===== config.mk =====
export PLATFORM = asap7
export DESIGN_NAME = hs_skid_slice
export DESIGN_NICKNAME = d
export VERILOG_FILES = /design/src/rtl/hs_pkg.sv /design/src/rtl/hs_skid_slice.sv
export SDC_FILE = /design/constraint.sdc
export NUM_CORES = 1
export LEC_CHECK = 0
export BUFFER_PORTS_ARGS = -buffer_cell BUFx4_ASAP7_75t_R
export CORE_MARGIN = 1
export CORE_UTILIZATION = 30
export CORNER = TC
export CTS_BUF_LIST = BUFx8_ASAP7_75t_R
export DETAILED_ROUTE_END_ITERATION = 10
export GPL_ROUTABILITY_DRIVEN = 1
export PLACE_DENSITY = 0.47
export SLEW_MARGIN = 0
export SYNTH_ARGS = -nofsm -noshare
export SYNTH_HDL_FRONTEND = slang
export SYNTH_SLANG_ARGS = --single-unit

===== constraint.sdc =====
# times in ps, capacitances in fF
create_clock -name clk -period 390 [get_ports clk]
set_input_delay 78 -clock clk [delete_from_list [all_inputs] [get_ports clk]]
set_output_delay 78 -clock clk [all_outputs]
set_load 5 [all_outputs]

===== src/rtl/hs_pkg.sv =====
`timescale 1ns/1ps
`default_nettype none
// ============================================================================
// Module      : hs_pkg
// Description : Types and constants shared by the handshake skid slice.
//               Holds the slice state encoding and the default payload width.
// Revision    : 1.0  initial release
// ============================================================================
package hs_pkg;

  // Default payload width for the slice.
  localparam int HS_DATA_W = 32;

  // Slice occupancy: no word, one word in main, two words (main + skid).
  typedef enum logic [1:0] {
    ST_EMPTY = 2'd0,
    ST_BUSY  = 2'd1,
    ST_FULL  = 2'd2
  } hs_state_e;

endpackage : hs_pkg
`default_nettype wire


===== src/rtl/hs_skid_slice.sv =====
`timescale 1ns/1ps
`default_nettype none
// ============================================================================
// Module      : hs_skid_slice
// Description : Fully registered valid/ready pipeline slice (depth-2 skid
//               buffer). Every output comes straight from a flop, so no
//               combinational path exists between the upstream and the
//               downstream side. Sustains one word per cycle; a single skid
//               register absorbs the word accepted in the cycle a stall
//               starts. A wrapping counter tallies downstream transfers.
// Revision    : 1.0  initial release
//
// Ports
//   clk        in   1       rising-edge clock
//   rst_n      in   1       asynchronous active-low reset
//   s_data     in   DATA_W  payload from upstream master
//   s_valid    in   1       upstream word valid
//   s_ready    out  1       slice can accept (registered)
//   m_data     out  DATA_W  payload to downstream slave (registered)
//   m_valid    out  1       downstream word valid (registered)
//   m_ready    in   1       downstream accepts
//   xfer_count out  CNT_W   completed downstream transfers, mod 2^CNT_W
// ============================================================================
module hs_skid_slice
  import hs_pkg::*;
#(
  parameter int DATA_W = HS_DATA_W,
  parameter int CNT_W  = 16
) (
  input  logic              clk,
  input  logic              rst_n,
  input  logic [DATA_W-1:0] s_data,
  input  logic              s_valid,
  output logic              s_ready,
  output logic [DATA_W-1:0] m_data,
  output logic              m_valid,
  input  logic              m_ready,
  output logic [CNT_W-1:0]  xfer_count
);

  hs_state_e          state_q, state_d;
  logic [DATA_W-1:0]  main_q,  main_d;
  logic [DATA_W-1:0]  skid_q,  skid_d;
  logic               s_ready_q, s_ready_d;
  logic               m_valid_q, m_valid_d;
  logic [CNT_W-1:0]   cnt_q,   cnt_d;

  logic               up_xfer;
  logic               dn_xfer;

  // Handshakes are evaluated against the registered ready/valid, so a word
  // offered while s_ready is still low after reset is never taken.
  assign up_xfer = s_valid & s_ready_q;
  assign dn_xfer = m_valid_q & m_ready;

  always_comb begin
    state_d = state_q;
    main_d  = main_q;
    skid_d  = skid_q;
    cnt_d   = cnt_q;

    case (state_q)
      ST_EMPTY: begin
        if (up_xfer) begin
          main_d  = s_data;
          state_d = ST_BUSY;
        end
      end
      ST_BUSY: begin
        if (up_xfer && dn_xfer) begin
          // Outgoing word leaves as the new one lands in main.
          main_d = s_data;
        end else if (up_xfer) begin
          // Stall began this cycle: park the extra word in skid.
          skid_d  = s_data;
          state_d = ST_FULL;
        end else if (dn_xfer) begin
          state_d = ST_EMPTY;
        end
      end
      ST_FULL: begin
        // s_ready is low here, so s_valid cannot cause a transfer.
        if (dn_xfer) begin
          main_d  = skid_q;
          state_d = ST_BUSY;
        end
      end
      default: begin
        state_d = ST_EMPTY;
      end
    endcase

    if (dn_xfer) begin
      cnt_d = cnt_q + CNT_W'(1);
    end

    // Handshake outputs are registered copies of the next occupancy.
    s_ready_d = (state_d != ST_FULL);
    m_valid_d = (state_d != ST_EMPTY);
  end

  always_ff @(posedge clk or negedge rst_n) begin
    if (!rst_n) begin
      state_q   <= ST_EMPTY;
      main_q    <= '0;
      skid_q    <= '0;
      s_ready_q <= 1'b0;
      m_valid_q <= 1'b0;
      cnt_q     <= '0;
    end else begin
      state_q   <= state_d;
      main_q    <= main_d;
      skid_q    <= skid_d;
      s_ready_q <= s_ready_d;
      m_valid_q <= m_valid_d;
      cnt_q     <= cnt_d;
    end
  end

  assign s_ready    = s_ready_q;
  assign m_valid    = m_valid_q;
  assign m_data     = main_q;
  assign xfer_count = cnt_q;

endmodule : hs_skid_slice
`default_nettype wire


===== asap7_excerpts/config.mk =====
# Excerpt of asap7/config.mk
# A value set with ?= is a default, which the design's own settings replace.
export DONT_USE_CELLS          = *x1p*_ASAP7* *xp*_ASAP7*
export DONT_USE_CELLS          += SDF* ICG*
export MIN_ROUTING_LAYER       ?= M2
export MIN_CLK_ROUTING_LAYER   ?= M4
export MAX_ROUTING_LAYER       ?= M7

===== asap7_excerpts/tech.lef =====
# Excerpt of asap7/lef/asap7_tech_1x_201209.lef
LAYER M2
  TYPE ROUTING ;
  DIRECTION HORIZONTAL ;
  WIDTH 0.018 ;
  PITCH 0.045 0.036 ;
END M2
LAYER M3
  TYPE ROUTING ;
  DIRECTION VERTICAL ;
  PITCH 0.036 ;
  WIDTH 0.018 ;
END M3
LAYER M4
  TYPE ROUTING ;
  DIRECTION HORIZONTAL ;
  PITCH 0.048 ;
  WIDTH 0.024 ;
END M4
LAYER M5
  TYPE ROUTING ;
  DIRECTION VERTICAL ;
  PITCH 0.048 ;
  WIDTH 0.024 ;
END M5
LAYER M6
  TYPE ROUTING ;
  DIRECTION HORIZONTAL ;
  PITCH 0.064 ;
  WIDTH 0.032 ;
END M6
LAYER M7
  TYPE ROUTING ;
  DIRECTION VERTICAL ;
  PITCH 0.064 ;
  WIDTH 0.032 ;
  TYPE ROUTING ;
  DIRECTION VERTICAL ;
END M7
# Excerpt of asap7/lef/asap7sc7p5t_28_R_1x_220121a.lef
SITE asap7sc7p5t
  CLASS CORE ;
  SIZE 0.054 BY 0.270 ;
END asap7sc7p5t

===== asap7_excerpts/setRC.tcl =====
# Excerpt of asap7/setRC.tcl
# kohm/um and fF/um, for estimates until the routed wires are extracted.
set_layer_rc -layer M2 -resistance 4.62311E-02 -capacitance 1.84542E-01
set_layer_rc -layer M3 -resistance 3.63251E-02 -capacitance 1.53955E-01
set_layer_rc -layer M4 -resistance 2.03083E-02 -capacitance 1.89434E-01
set_layer_rc -layer M5 -resistance 1.93005E-02 -capacitance 1.71593E-01
set_layer_rc -layer M6 -resistance 1.18619E-02 -capacitance 1.76146E-01
set_layer_rc -layer M7 -resistance 1.25311E-02 -capacitance 1.47030E-01
set_wire_rc -signal -resistance 3.23151E-02 -capacitance 1.73323E-01
set_wire_rc -clock -resistance 5.13971E-02 -capacitance 1.44549E-01

===== asap7_excerpts/cells.lib =====
/* Excerpt of the cell library that the flow read, with its values unchanged. Cells: for some kinds
   of gate, the type with the most instances after synthesis (run 1). It also covers part of the
   worst setup path after synthesis (run 1). Some of that path's arcs have their delay table, in
   full. All files have the units and conditions of the first. Everything else is left out. */
/* asap7/lib/NLDM/asap7sc7p5t_INVBUF_RVT_TT_nldm_220122.lib.gz */
library (asap7sc7p5t_INVBUF_RVT_TT_nldm_211120) {
  delay_model : table_lookup;
  capacitive_load_unit (1,ff);
  leakage_power_unit : "1pW";
  time_unit : "1ps";
  voltage_unit : "1V";
  nom_temperature : 25;
  nom_voltage : 0.7;
  operating_conditions (PVT_0P7V_25C) {
    process : 1;
    temperature : 25;
    voltage : 0.7;
  }
  cell (INVx1_ASAP7_75t_R) {
    area : 0.04374;
    leakage_power () {
      value : 51.1588;
    }
    pin (Y) {
      direction : output;
      function : "!A";
    }
    pin (A) {
      direction : input;
      capacitance : 0.619928;
      rise_capacitance : 0.619928;
      fall_capacitance : 0.619647;
    }
  }
}
/* asap7/lib/NLDM/asap7sc7p5t_SEQ_RVT_TT_nldm_220123.lib */
library (asap7sc7p5t_SEQ_RVT_TT_nldm_220123) {
  lu_table_template (delay_template_7x7) {
    variable_1 : input_net_transition;
    variable_2 : total_output_net_capacitance;
  }
  cell (DFFASRHQNx1_ASAP7_75t_R) {
    area : 0.37908;
    leakage_power () {
      value : 288.555;
    }
    pin (QN) {
      direction : output;
      function : "IQN";
      timing () {
        related_pin : "CLK";
        timing_sense : non_unate;
        timing_type : rising_edge;
        cell_fall (delay_template_7x7) {
          index_1 ("5, 10, 20, 40, 80, 160, 320");
          index_2 ("0.72, 1.44, 2.88, 5.76, 11.52, 23.04, 46.08");
          values ( \
            "52.3163, 58.133, 67.2161, 80.6453, 102.26, 141.037, 216.121", \
            "54.0278, 59.8579, 68.9454, 82.3745, 103.994, 142.767, 217.848", \
            "57.3852, 63.2169, 72.3062, 85.7377, 107.359, 146.133, 221.215", \
            "63.0432, 68.8819, 77.9739, 91.4094, 113.046, 151.79, 226.828", \
            "71.2421, 77.1001, 86.1947, 99.6339, 121.274, 160.028, 235.072", \
            "82.509, 88.3227, 97.4044, 110.844, 132.466, 171.227, 246.26", \
            "97.6352, 103.419, 112.47, 125.896, 147.549, 186.348, 261.403" \
          );
        }
      }
    }
    pin (CLK) {
      direction : input;
      capacitance : 0.462899;
      rise_capacitance : 0.462899;
      fall_capacitance : 0.461096;
    }
    pin (D) {
      direction : input;
      capacitance : 0.561679;
      rise_capacitance : 0.561679;
      fall_capacitance : 0.558755;
    }
    pin (RESETN) {
      direction : input;
      capacitance : 0.73979;
      rise_capacitance : 0.73979;
      fall_capacitance : 0.737324;
    }
    pin (SETN) {
      direction : input;
      capacitance : 1.07945;
      rise_capacitance : 1.07724;
      fall_capacitance : 1.07945;
    }
    ff (IQN,IQNN) {
      clear : "!SETN";
      clocked_on : "CLK";
      next_state : "!D";
      preset : "!RESETN";
    }
  }
}
/* asap7/lib/NLDM/asap7sc7p5t_SIMPLE_RVT_TT_nldm_211120.lib.gz */
library (asap7sc7p5t_SIMPLE_RVT_TT_nldm_211120) {
  lu_table_template (delay_template_7x7_x1) {
    variable_1 : input_net_transition;
    variable_2 : total_output_net_capacitance;
  }
  cell (OR4x1_ASAP7_75t_R) {
    area : 0.10206;
    leakage_power () {
      value : 88.8269;
    }
    pin (Y) {
      direction : output;
      function : "(A) + (B) + (C) + (D)";
    }
    pin (A) {
      direction : input;
      capacitance : 0.596175;
      rise_capacitance : 0.596175;
      fall_capacitance : 0.592498;
    }
    pin (B) {
      direction : input;
      capacitance : 0.551855;
      rise_capacitance : 0.541074;
      fall_capacitance : 0.551855;
    }
    pin (C) {
      direction : input;
      capacitance : 0.547777;
      rise_capacitance : 0.537029;
      fall_capacitance : 0.547777;
    }
    pin (D) {
      direction : input;
      capacitance : 0.567232;
      rise_capacitance : 0.554792;
      fall_capacitance : 0.567232;
    }
  }
  cell (OR5x1_ASAP7_75t_R) {
    area : 0.11664;
    pin (Y) {
      direction : output;
      function : "(A) + (B) + (C) + (D) + (E)";
      timing () {
        related_pin : "C";
        timing_sense : positive_unate;
        timing_type : combinational;
        cell_fall (delay_template_7x7_x1) {
          index_1 ("5, 10, 20, 40, 80, 160, 320");
          index_2 ("0.72, 1.44, 2.88, 5.76, 11.52, 23.04, 46.08");
          values ( \
            "43.0348, 47.5751, 54.8242, 66.6973, 87.219, 125.387, 200.241", \
            "44.1317, 48.6544, 55.9246, 67.7961, 88.3239, 126.508, 201.35", \
            "46.1618, 50.6988, 57.9767, 69.8347, 90.3825, 128.526, 203.373", \
            "50.0224, 54.5835, 61.8386, 73.7033, 94.2386, 132.428, 207.255", \
            "56.4011, 61.1034, 68.5777, 80.5696, 101.269, 139.418, 214.275", \
            "65.8652, 70.776, 78.4537, 90.8087, 111.851, 150.493, 225.353", \
            "80.3674, 85.7189, 93.9004, 106.673, 128.13, 166.921, 242.318" \
          );
        }
      }
    }
    pin (A) {
      direction : input;
      capacitance : 0.516661;
      rise_capacitance : 0.516661;
      fall_capacitance : 0.515297;
    }
    pin (B) {
      direction : input;
      capacitance : 0.469667;
      rise_capacitance : 0.458156;
      fall_capacitance : 0.469667;
    }
    pin (C) {
      direction : input;
      capacitance : 0.468006;
      rise_capacitance : 0.456165;
      fall_capacitance : 0.468006;
    }
    pin (D) {
      direction : input;
      capacitance : 0.468636;
      rise_capacitance : 0.457041;
      fall_capacitance : 0.468636;
    }
    pin (E) {
      direction : input;
      capacitance : 0.505944;
      rise_capacitance : 0.493509;
      fall_capacitance : 0.505944;
    }
  }
}

---- The excerpt's cells in the synthesized netlist (run 1) ----
cells by type
  cell type         count  total area (µm²)
  DFFASRHQNx1       84     31.843
  INVx1             82     3.587
  OR4x1             38     3.878
  OR5x1             4      0.467
  other types (19)  241    24.757
  total             449    64.531

---- Worst setup path after synthesis (run 1), arc by arc ----
Ideal clock, no wire load.
launch
  path kind ............................... flip-flop to flip-flop
  launch clock arrival .................... 0.0 ps
arc by arc
  cell type    timing arc  transitions   input transition (ps)  fanout  load (fF)  cell delay (ps)  arrival at the output (ps)
  DFFASRHQNx1  CLK to QN   rise to fall  0.0                    7       4.59       73.5             73.5
  OR4x1        A to Y      fall to fall  49.0                   1       0.57       41.7             115.2
  OR4x1        D to Y      fall to fall  13.5                   6       3.73       52.3             167.4
  OR5x1        C to Y      fall to fall  34.6                   1       1.52       53.9             221.3
  XNOR2x1      B to Y      fall to rise  22.2                   1       0.56       13.7             235.0
at the end point
  data arrival time ....................... 235.0 ps
  required time ........................... 362.0 ps
  setup slack ............................. 127.0 ps

==> results of run 1 <==
[per-layer routing]
layer | track usage | part of all wire
M4 | 0.0167 | 0.062
M7 | 0 | 0
M6 | 0 | 0
M5 | 0.0264 | 0.039
M2 | 0.162 | 0.41
M3 | 0.141 | 0.49
[cell usage after synthesis (3+ instances only)]
cell type / instances
AND2x2: 4
AND3x1: 34
AND4x1: 3
AO21x1: 34
AOI21x1: 32
BUFx2: 27
BUFx6f: 4
DFFASRHQNx1: 84
INVx1: 82
INVx2: 3
NAND2x1: 5
OA21x2: 33
OAI21x1: 34
OR2x2: 3
OR3x1: 7
OR4x1: 38
OR5x1: 4
XNOR2x1: 6
XNOR2x2: 8
[power breakdown]
| group | switching [W] | total, W | internal, W |
|---|---|---|---|
| sequential | 0.0000654 | 0.000474 | 0.000409 |
| clock | 0.0000924 | 0.000200 | 0.000108 |
| combinational | 0.000430 | 0.000728 | 0.000298 |
| total | 0.000588 | 0.00140 | 0.000814 |
[worst max path at each step]
stage,from,end,slack [ps],cells after the start
floorplan,xfer_count[4],xfer_count[14],127,4
global placement,m_ready,xfer_count[7],86,5
detailed placement,m_ready,xfer_count[7],85,5
CTS,state_q[1],skid_q[5],87,5
global route,state_q[1],m_data[19],76,5
finish,state_q[1],skid_q[13],89,5
[cells by family (layout without fill, tap and decap cells)]
family	count (synthesis)	after routing
flops	84	84
simple gates	100	100
other cells	1	84
compound gates	133	133
xor+xnor	14	14
buf+inv	117	199
[stage by stage]
step	instance area [um^2]	total power, W	cells	hold slack [ps]	setup WS (ps)
2_1_floorplan	68.2	0.00103	532	55.8	127
3_3_place_gp	78.6	0.00121	706	57.2	85.7
6_report	81.0	0.00140	722	54.5	89.2
5_1_grt	81.0	0.00146	722	59.5	76.1
4_1_cts	81.0	0.00142	722	57.6	86.8
3_5_place_dp	78.6	0.00122	706	58.0	85.3
[cell type report]
class / instances / area share
sequential: 84 / 0.393
multi-input combinational: 247 / 0.324
timing repair buffer: 98 / 0.123
inverter: 85 / 0.0465
tie: 84 / 0.0454
tap: 108 / 0.0389
clock buffer: 12 / 0.0259
clock inverter: 4 / 0.00342
[flip-flops by register name, indices dropped and copies added (netlist names)]
signal      cells
xfer_count     16
skid_q         32
m_data         32
s_ready         1
m_valid         1
state_q         2
==> metrics.md, run 1 <==
| Metric | Value |
|---|---|
| Drt pass-1 iters | `3` |
| GR Overflow Total | `0` |
| Critical Path Fanout Max | `22` |
| Sequential-to-total area share from yosys stat | `0.493` |
| Ranking of synthesized cells by area | `DFFASRHQNx1 (49%), OAI21x1 (6.1%), OR4x1 (6.0%)` |
| Largest family of logic cells by synthesized area | `compound AO/OA/AOI/OAI gates` |
| Setup_tns | `0 ps` |
| Most frequent cells in the layout | `BUFx4 (85), DFFASRHQNx1 (84), TIEHIx1 (84)` |
| FF+latch area | `31.8 um^2` |
| Gr usage total | `0.0709` |
| Area of the multi-input gates | `26.2 um^2` |
| Worst reg2reg path depth | `5` |
| Measured slew at the worst slew-check pin | `230 ps` |
| CP Data Required Time | `426 ps` |
| H-tree depth | `3` |
| Leakage power | `52.6 nW` |
| Clock Pin Slew Worst Setup and Hold Paths | `18 ps` |
| Synth area leader | `DFFASRHQNx1` |
| Fin crit share | `0.771` |
| DR vias | `4767` |
| Period minus WS final | `301 ps` |
| Filler instances | `1075` |
| Crit path kind | `reg -> reg` |
| Yosys cell types | `23` |
| DRT M2 WL | `646 um` |
| CTS max path bufs | `2` |
| Die ar. | `278 um^2` |
| Root buf cell | `BUFx8` |
| Clk Latency, worst-skew pair | `55 ps` |
| Status | `complete, no violations` |
| Vias per cell | `6.60` |
| CP Buf/Inv Count | `2` |
| Adder-Cell Fraction of Synth Area | `0` |
| Startpoint Class | `flip-flop` |
| Synth warn | `1` |
| Ys async rst share | `1.00` |
| # clock sinks | `84` |
| CP max-delay cell | `AND3x1` |
| Peak supply drop | `3.82 mV` |
| Initial drt markers | `95` |
| Synthesized instance count | `449` |
| Num ports | `86` |
| Antenna cells | `0` |
| Delay-heaviest family, CP | `simple AND/OR/NAND/NOR gates` |
| # Max-Cap Violations | `0` |
| M3 wire length | `785 um` |
| Largest net degree at the start of global routing | `85` |
| Core Util, Final | `0.380` |
| Vias in the first global route | `4635` |
| I/O Buffers | `85` |
| Final net count | `645` |
| Final hold vios | `0` |
| Synth top area share | `0.493` |
| DRC viols | `0` |
| Routed Antenna Nets | `0` |
| Synth Area per Inst | `0.144 um^2` |
| Final RePlAce weighted congestion | `0.532` |
| Hold WC Path Type | `in -> async` |
| Synth-to-layout area growth | `25.5%` |
| Reg2Reg Capture Point | `skid_q[13]` |
| CTS Hold Bufs | `0` |
| Drt wl/cell | `2.21 um` |
| FF-to-FF setup slack | `89 ps` |
| Starting Density | `0.302` |
| WL M4 | `99 um` |
| Commonest non-fill, non-tap cell in the layout | `BUFx4` |
| Ys flop type | `DFFASRHQNx1` |
| First-pass GRT wire length | `2500 um` |
| Pwr Density | `17300 nW/um^2` |
| Fraction of layout cells with a size suffix above 1 | `0.270` |
| # Post-CTS Setup Buffers | `0` |
| Crit path cell chain | `BUFx3 -> AND3x1 -> BUFx6f -> AND3x1 -> AO21x1` |
| Worst reg2reg path startpoint | `state_q[1]` |
| Post-cts resize count | `0` |
| Critical Path End Type | `flip-flop` |
| Delay of the slowest cell on the worst path | `80 ps` |
| Slew HR | `0.281` |
| Synthesized area | `64.5 um^2` |
| CTS tree | `done` |
| Final Slew Violations | `0` |
| Crit path DAT | `336 ps` |
| DIE HEIGHT | `16.7 um` |
| Die width | `16.7 um` |
| Setup-failing EPs final | `0` |
| Max Freq | `3320 MHz` |
| RSZ-0062 raised after global routing | `false` |
| Complex-gate fraction of the synthesized area | `0.218` |
| Total routed wirelength | `1600 um` |
| XOR/XNOR Fraction of Synth Area | `0.0362` |
| Placed wire-length estimate | `1030 um` |
| Cts bufs inserted | `9` |
| Cell repeated most along the worst path | `AND3x1` |
| Row count | `54` |
| Setup Skew | `3.67 ps` |
| Yosys reg bits | `84` |
| Area of the core | `213 um^2` |
| Simple-Gate Fraction of Synth Area | `0.153` |
(Power assumes the default switching activity.)
==> inputs of run 2 (changes only) <==
--- a/config.mk
+++ b/config.mk
@@ -5,6 +5,7 @@
 export SDC_FILE = /design/constraint.sdc
 export NUM_CORES = 1
 export LEC_CHECK = 0
+export ABC_AREA = 1
 export BUFFER_PORTS_ARGS = -buffer_cell BUFx4_ASAP7_75t_R
 export CORE_MARGIN = 1
 export CORE_UTILIZATION = 30
@@ -12,7 +13,7 @@
 export CTS_BUF_LIST = BUFx8_ASAP7_75t_R
 export DETAILED_ROUTE_END_ITERATION = 10
 export GPL_ROUTABILITY_DRIVEN = 1
-export PLACE_DENSITY = 0.47
+export PLACE_DENSITY = 0.48
 export SLEW_MARGIN = 0
 export SYNTH_ARGS = -nofsm -noshare
 export SYNTH_HDL_FRONTEND = slang
==> constraint.sdc (replaced) <==
# times in ps, capacitances in fF
create_clock -name clk -period 270 [get_ports clk]
set_input_delay 54 -clock clk [delete_from_list [all_inputs] [get_ports clk]]
set_output_delay 54 -clock clk [all_outputs]
set_load 5 [all_outputs]
==> metrics.md, run 2 <==
| Metric | Value |
|---|---|
| Yosys cell types | `23 (unchanged)` |
| Placed wire-length estimate | `918 um (-11%)` |
| Count leader, synth | `NOR2x1` |
| Num ports | `86 (unchanged)` |
| Fin crit share | `0.915 (+0.143)` |
| Period minus WS final | `247 ps (-53.8 ps)` |
| Synthesized area | `63.8 um^2 (-1.2%)` |
| Initial drt markers | `76 (-20%)` |
| I/O Buffers | `85 (unchanged)` |
| DIE HEIGHT | `16.6 um (-0.53%)` |
| Post-DP Area | `79.0 um^2 (+0.50%)` |
| CTS Hold Bufs | `0 (unchanged)` |
| Setup-failing EPs final | `0 (unchanged)` |
| Vias per cell | `5.78 (-12%)` |
| Crit path cell chain | `INVx3 -> AND3x1 -> AND2x2 -> BUFx6f -> NOR2x1 -> AO21x1` |
| Largest net degree at the start of global routing | `41 (-52%)` |
| Gr usage total | `0.0577 (-0.0132)` |
| Crit path kind | `reg -> reg` |
| Fin worst setup slack | `23.0 ps (-66.2 ps)` |
| Vias in the first global route | `4032 (-13%)` |
| Pwr Density | `26700 nW/um^2 (+54%)` |
| Crit path DAT | `295 ps (-42 ps)` |
| Ranking of synthesized cells by area | `DFFASRHQNx1 (50%), OAI21x1 (12%), NOR2x1 (12%)` |
| Critical Path Fanout Max | `14 (-36%)` |
| Reg2Reg Capture Point | `skid_q[18]` |
| Clk Latency, worst-skew pair | `55 ps (about the same)` |
| Fraction of layout cells with a size suffix above 1 | `0.236 (-0.0339)` |
| Synth warn | `1 (unchanged)` |
| Ys async rst share | `1.00 (unchanged)` |
| Worst reg2reg path startpoint | `s_ready` |
| Measured slew at the worst slew-check pin | `98.5 ps (-132 ps)` |
| GR Overflow Total | `0 (unchanged)` |
| Max Freq | `4050 MHz (+22%)` |
| Fin area | `81.4 um^2 (+0.47%)` |
| Most frequent cells in the layout | `NOR2x1 (86), BUFx4 (85), DFFASRHQNx1 (84), TIEHIx1 (84), OAI21x1 (65)` |
| Drt pass-1 iters | `2 (-1)` |
| Delay of the slowest cell on the worst path | `64 ps (-15 ps)` |
| DRC viols | `0 (unchanged)` |
| Setup Skew | `4.16 ps (+0.486 ps)` |
| Dpl ws | `21.8 ps (-63.5 ps)` |
| RSZ-0062 raised after global routing | `false` |
| H-tree depth | `3 (unchanged)` |
| Yosys reg bits | `84 (unchanged)` |
| Critical Path End Type | `flip-flop` |
| Hold WC Path Type | `in -> async` |
| CP Buf/Inv Count | `2 (unchanged)` |
| Starting Density | `0.307 (+0.00428)` |
| Worst reg2reg path depth | `6 (+1)` |
| Die width | `16.6 um (-0.53%)` |
| Delay-heaviest family, CP | `simple AND/OR/NAND/NOR gates` |
| Synth top cells by count | `NOR2x1 (86), DFFASRHQNx1 (84), OAI21x1 (65), AO21x1 (64), INVx1 (55)` |
| # Max-Cap Violations | `0 (unchanged)` |
| Routed Antenna Nets | `0 (unchanged)` |
| DR vias | `4136 (-13%)` |
| Leakage power | `54.9 nW (+4.5%)` |
| Status | `complete, no violations` |
| Synth top area share | `0.499 (+0.00598)` |
| CP Data Required Time | `318 ps (-108 ps)` |
| Final hold vios | `0 (unchanged)` |
| Synth Area per Inst | `0.148 um^2 (+2.9%)` |
| Area of the core | `208 um^2 (-2.6%)` |
| Slew HR | `0.692 (+0.411)` |
| Synthesized instance count | `431 (-4.0%)` |
| CP max-delay cell | `DFFASRHQNx1` |
| Startpoint Class | `flip-flop` |
| CTS tree | `done` |
| Drt wl/cell | `1.74 um (-21%)` |
| Sequential-to-total area share from yosys stat | `0.499 (+0.00598)` |
| Synth-to-layout area growth | `27.6%` |
| Peak supply drop | `8.75 mV (+130%)` |
| Die ar. | `275 um^2 (-1.1%)` |
| FF-to-FF setup slack | `23 ps (-66 ps)` |
| CTS max path bufs | `2 (unchanged)` |
| Setup_tns | `0 ps (unchanged)` |
| Row count | `53 (-1.9%)` |
| Final net count | `640 (-0.78%)` |
| Synth area leader | `DFFASRHQNx1` |
| # Post-CTS Setup Buffers | `0 (unchanged)` |
| Ys flop type | `DFFASRHQNx1` |
| Antenna cells | `0 (unchanged)` |
| # clock sinks | `84 (unchanged)` |
| Final Slew Violations | `0 (unchanged)` |
| Final RePlAce weighted congestion | `0.522 (-2.0%)` |
| First-pass GRT wire length | `2050 um (-18%)` |
| Post-cts resize count | `0 (unchanged)` |
| Total routed wirelength | `1250 um (-22%)` |
| Commonest non-fill, non-tap cell in the layout | `NOR2x1` |
| Cts bufs inserted | `9 (unchanged)` |
| Clock Pin Slew Worst Setup and Hold Paths | `17 ps (about the same)` |
| Root buf cell | `BUFx8` |
## run 2: cell count changes after synthesis, sizes merged, moves of 14 or more
cell,before,now
AND3,34,3
AO21,34,64
AOI21,32,2
INV,85,59
NOR2,0,87
OA21,33,4
OAI21,34,65
OR4,38,0
XNOR2,14,0
## run 2: layout make-up
class / count / area (um^2)
tap: 106 / 3.09
multi-input combinational: 263 / 26.8
tie: 84 / 3.67
timing repair buffer: 103 / 10.9
fill: 1087 / 127
clock buffer: 12 / 2.10
clock inverter: 4 / 0.262
sequential: 84 / 31.8
inverter: 59 / 2.70
## run 2: kinds of logic after synthesis
| kind of cell | count (synthesis) | share of synthesized area |
|---|---|---|
| AO/OA/AOI/OAI | 136 | 0.219 |
| XOR/XNOR | 12 | 0.0302 |
| buffers and inverters | 83 | 0.0796 |
| flip-flops | 84 | 0.499 |
| other | 1 | 0.000686 |
| AND/OR/NAND/NOR | 115 | 0.171 |
## run 2: report_power, final
| part | leakage [nW] | switching [W] | internal, W | total, W |
|---|---|---|---|---|
| logic | 37.2 | 0.000716 | 0.000470 | 0.00119 |
| clock network | 3.12 | 0.000131 | 0.000155 | 0.000286 |
| registers | 14.6 | 0.0000951 | 0.000602 | 0.000697 |
## run 2: metrics by stage
step	hold slack (ps)	power (W)	instances	util
2_1_floorplan	32.8	0.00164	514	-
3_3_place_gp	63.5	0.00190	699	0.380
3_5_place_dp	64.2	0.00191	699	0.380
4_1_cts	2.48	0.00219	715	0.391
5_1_grt	0.135	0.00226	715	0.391
6_report	4.04	0.00217	715	0.391
## run 2: metal layers
layer / global-route usage / wire length (um)
M2: 0.136 / 537
M5: 0.0221 / 52
M6: 0 / 0
M4: 0.0189 / 75
M3: 0.108 / 580
M7: 0 / 0
## run 2: worst max path at each step
stage,startpoint,end,slack (ps),depth (start not counted)
final,s_ready,skid_q[18],23,6
after global routing,xfer_count[2],xfer_count[2],13,2
after CTS,xfer_count[2],xfer_count[2],19,2
after detailed placement,m_ready,skid_q[18],22,8
after global placement,m_ready,skid_q[18],22,8
after floorplan,m_valid,m_data[0],11,8
==> inputs of run 3 (changes only) <==
--- a/config.mk
+++ b/config.mk
@@ -6,14 +6,15 @@
 export NUM_CORES = 1
 export LEC_CHECK = 0
 export ABC_AREA = 1
+export ABC_CLOCK_PERIOD_IN_PS = 270
 export BUFFER_PORTS_ARGS = -buffer_cell BUFx4_ASAP7_75t_R
 export CORE_MARGIN = 1
-export CORE_UTILIZATION = 30
+export CORE_UTILIZATION = 45
 export CORNER = TC
 export CTS_BUF_LIST = BUFx8_ASAP7_75t_R
 export DETAILED_ROUTE_END_ITERATION = 10
 export GPL_ROUTABILITY_DRIVEN = 1
-export PLACE_DENSITY = 0.48
+export PLACE_DENSITY = 0.67
 export SLEW_MARGIN = 0
 export SYNTH_ARGS = -nofsm -noshare
 export SYNTH_HDL_FRONTEND = slang
==> metrics.md, run 3 (synthesis gave the netlist of run 2 again) <==
| Metric | Value |
|---|---|
| Drt pass-1 iters | `3 (+1)` |
| H-tree depth | `3 (unchanged)` |
| Commonest non-fill, non-tap cell in the layout | `NOR2x1` |
| Worst reg2reg path startpoint | `s_ready` |
| Die width | `13.9 um (-16%)` |
| DIE HEIGHT | `13.9 um (-16%)` |
| CP max-delay cell | `DFFASRHQNx1` |
| Synth-to-layout area growth | `25.2%` |
| Pwr Density | `26400 nW/um^2 (-1.0%)` |
| Critical Path End Type | `output port` |
| Root buf cell | `BUFx8` |
| Status | `complete, no violations` |
| Startpoint Class | `flip-flop` |
| Crit path DAT | `194 ps (-101 ps)` |
| CTS Hold Bufs | `0 (unchanged)` |
| Post-cts resize count | `0 (unchanged)` |
| RSZ-0062 raised after global routing | `false` |
| Starting Density | `0.464 (+0.158)` |
| Antenna cells | `0 (unchanged)` |
| Period minus WS final | `248 ps (+0.819 ps)` |
| Crit path cell chain | `INVx1 -> BUFx4` |
| Setup-failing EPs final | `0 (unchanged)` |
| FF-to-FF setup slack | `24 ps (about the same)` |
| DRC viols | `0 (unchanged)` |
| CP Data Required Time | `216 ps (-102 ps)` |
| # clock sinks | `84 (unchanged)` |
| Fraction of layout cells with a size suffix above 1 | `0.227 (-0.00963)` |
| Most frequent cells in the layout | `NOR2x1 (86), BUFx4 (85), DFFASRHQNx1 (84), TIEHIx1 (84), OAI21x1 (65)` |
| Drt wl/cell | `1.64 um (-5.9%)` |
| CTS max path bufs | `2 (unchanged)` |
| Slew HR | `0.628 (-0.0643)` |
| Routed Antenna Nets | `0 (unchanged)` |
| Fin crit share | `0.918 (+0.00303)` |
| First-pass GRT wire length | `1850 um (-9.6%)` |
| Crit path kind | `reg -> out` |
| Critical Path Fanout Max | `5 (-9)` |
| Setup_tns | `0 ps (unchanged)` |
| Die ar. | `193 um^2 (-30%)` |
| Total routed wirelength | `1130 um (-9.2%)` |
| Clk Latency, worst-skew pair | `54 ps (about the same)` |
| Gr usage total | `0.0746 (+0.0169)` |
| Delay of the slowest cell on the worst path | `65 ps (about the same)` |
| Leakage power | `53.2 nW (-3.1%)` |
| Final net count | `637 (-0.47%)` |
| Hold WC Path Type | `in -> async` |
| DR vias | `4171 (+0.85%)` |
| I/O Buffers | `85 (unchanged)` |
| Measured slew at the worst slew-check pin | `119 ps (+20.6 ps)` |
| # Max-Cap Violations | `0 (unchanged)` |
| Worst reg2reg path depth | `6 (unchanged)` |
| Peak supply drop | `8.04 mV (-8.1%)` |
| Final Slew Violations | `0 (unchanged)` |
| Initial drt markers | `106 (+39%)` |
| Vias per cell | `6.04 (+4.5%)` |
| Vias in the first global route | `3985 (-1.2%)` |
| Max Freq | `4040 MHz (-0.33%)` |
| Final RePlAce weighted congestion | `0.501 (-4.1%)` |
| Clock Pin Slew Worst Setup and Hold Paths | `16 ps (about the same)` |
| Num ports | `86 (unchanged)` |
| Filler instances | `756 (-30%)` |
| Largest net degree at the start of global routing | `44 (+7.3%)` |
| Crit. Startpoint | `xfer_count[2]` |
| Placed wire-length estimate | `826 um (-10%)` |
| Row count | `43 (-19%)` |
| Final hold vios | `0 (unchanged)` |
| Reg2Reg Capture Point | `skid_q[18]` |
| Cts bufs inserted | `9 (unchanged)` |
| Area of the core | `137 um^2 (-34%)` |
| Setup Skew | `3.01 ps (-1.15 ps)` |
| GR Overflow Total | `0 (unchanged)` |
| Worst Setup EP | `xfer_count[2]` |
| CTS tree | `done` |
| # Post-CTS Setup Buffers | `0 (unchanged)` |
| Core Util, Final | `0.581 (+0.190)` |
## run 3: routing by layer
layer,routed length [um],part of all wire,up-vias,GRT usage
M3,539,0.48,212,0.142
M5,54,0.048,0,0.0336
M1,-,-,1616,-
M2,443,0.39,2285,0.170
M6,0,0,0,0
M7,0,0,-,0
M4,92,0.081,58,0.0234
## run 3: worst max-delay path: cells and delay by family (launching register included)
family	cells	cell delay, ps
buf+inv	2	74
flops	1	65
## run 3: metrics by stage
| step | area (um^2) | hold slack, ps | total power, W | setup slack (ps) | cells |
|---|---|---|---|---|---|
| detailed placement | 78.0 | 65.6 | 0.00188 | 24.8 | 676 |
| floorplan | 67.4 | 32.8 | 0.00164 | 11.2 | 514 |
| global placement | 78.0 | 65.5 | 0.00187 | 26.1 | 676 |
| finish | 79.8 | 14.8 | 0.00211 | 22.2 | 690 |
| CTS | 79.8 | 17.3 | 0.00212 | 20.5 | 690 |
| global route | 79.8 | 15.7 | 0.00219 | 14.0 | 690 |
## run 3: worst min path at each step
stage,to,startpoint,cells after the start,slack (ps)
2_1_floorplan,m_data[0],rst_n,0,33
6_report,xfer_count[14],rst_n,1,15
3_5_place_dp,m_data[8],m_data[8],3,66
4_1_cts,xfer_count[9],rst_n,1,17
3_3_place_gp,m_data[1],m_data[1],3,65
5_1_grt,xfer_count[14],rst_n,1,16
## run 3: area by class of cell
type | count | area, um^2 | area share
Clock buffer | 9 | 1.57 | 0.0197
Multi-Input combinational cell | 263 | 26.8 | 0.336
Timing Repair Buffer | 100 | 10.5 | 0.131
Tie cell | 84 | 3.67 | 0.0460
Inverter | 59 | 2.70 | 0.0338
Tap cell | 86 | 2.51 | 0.0314
Clock inverter | 5 | 0.277 | 0.00347
Sequential cell | 84 | 31.8 | 0.399
## run 3: power by group
| part | total, W | switching [W] | internal (W) |
|---|---|---|---|
| Clock | 0.000240 | 0.000122 | 0.000118 |
| Combinational | 0.00117 | 0.000710 | 0.000458 |
| Sequential | 0.000698 | 0.0000963 | 0.000602 |
| Total | 0.00211 | 0.000929 | 0.00118 |
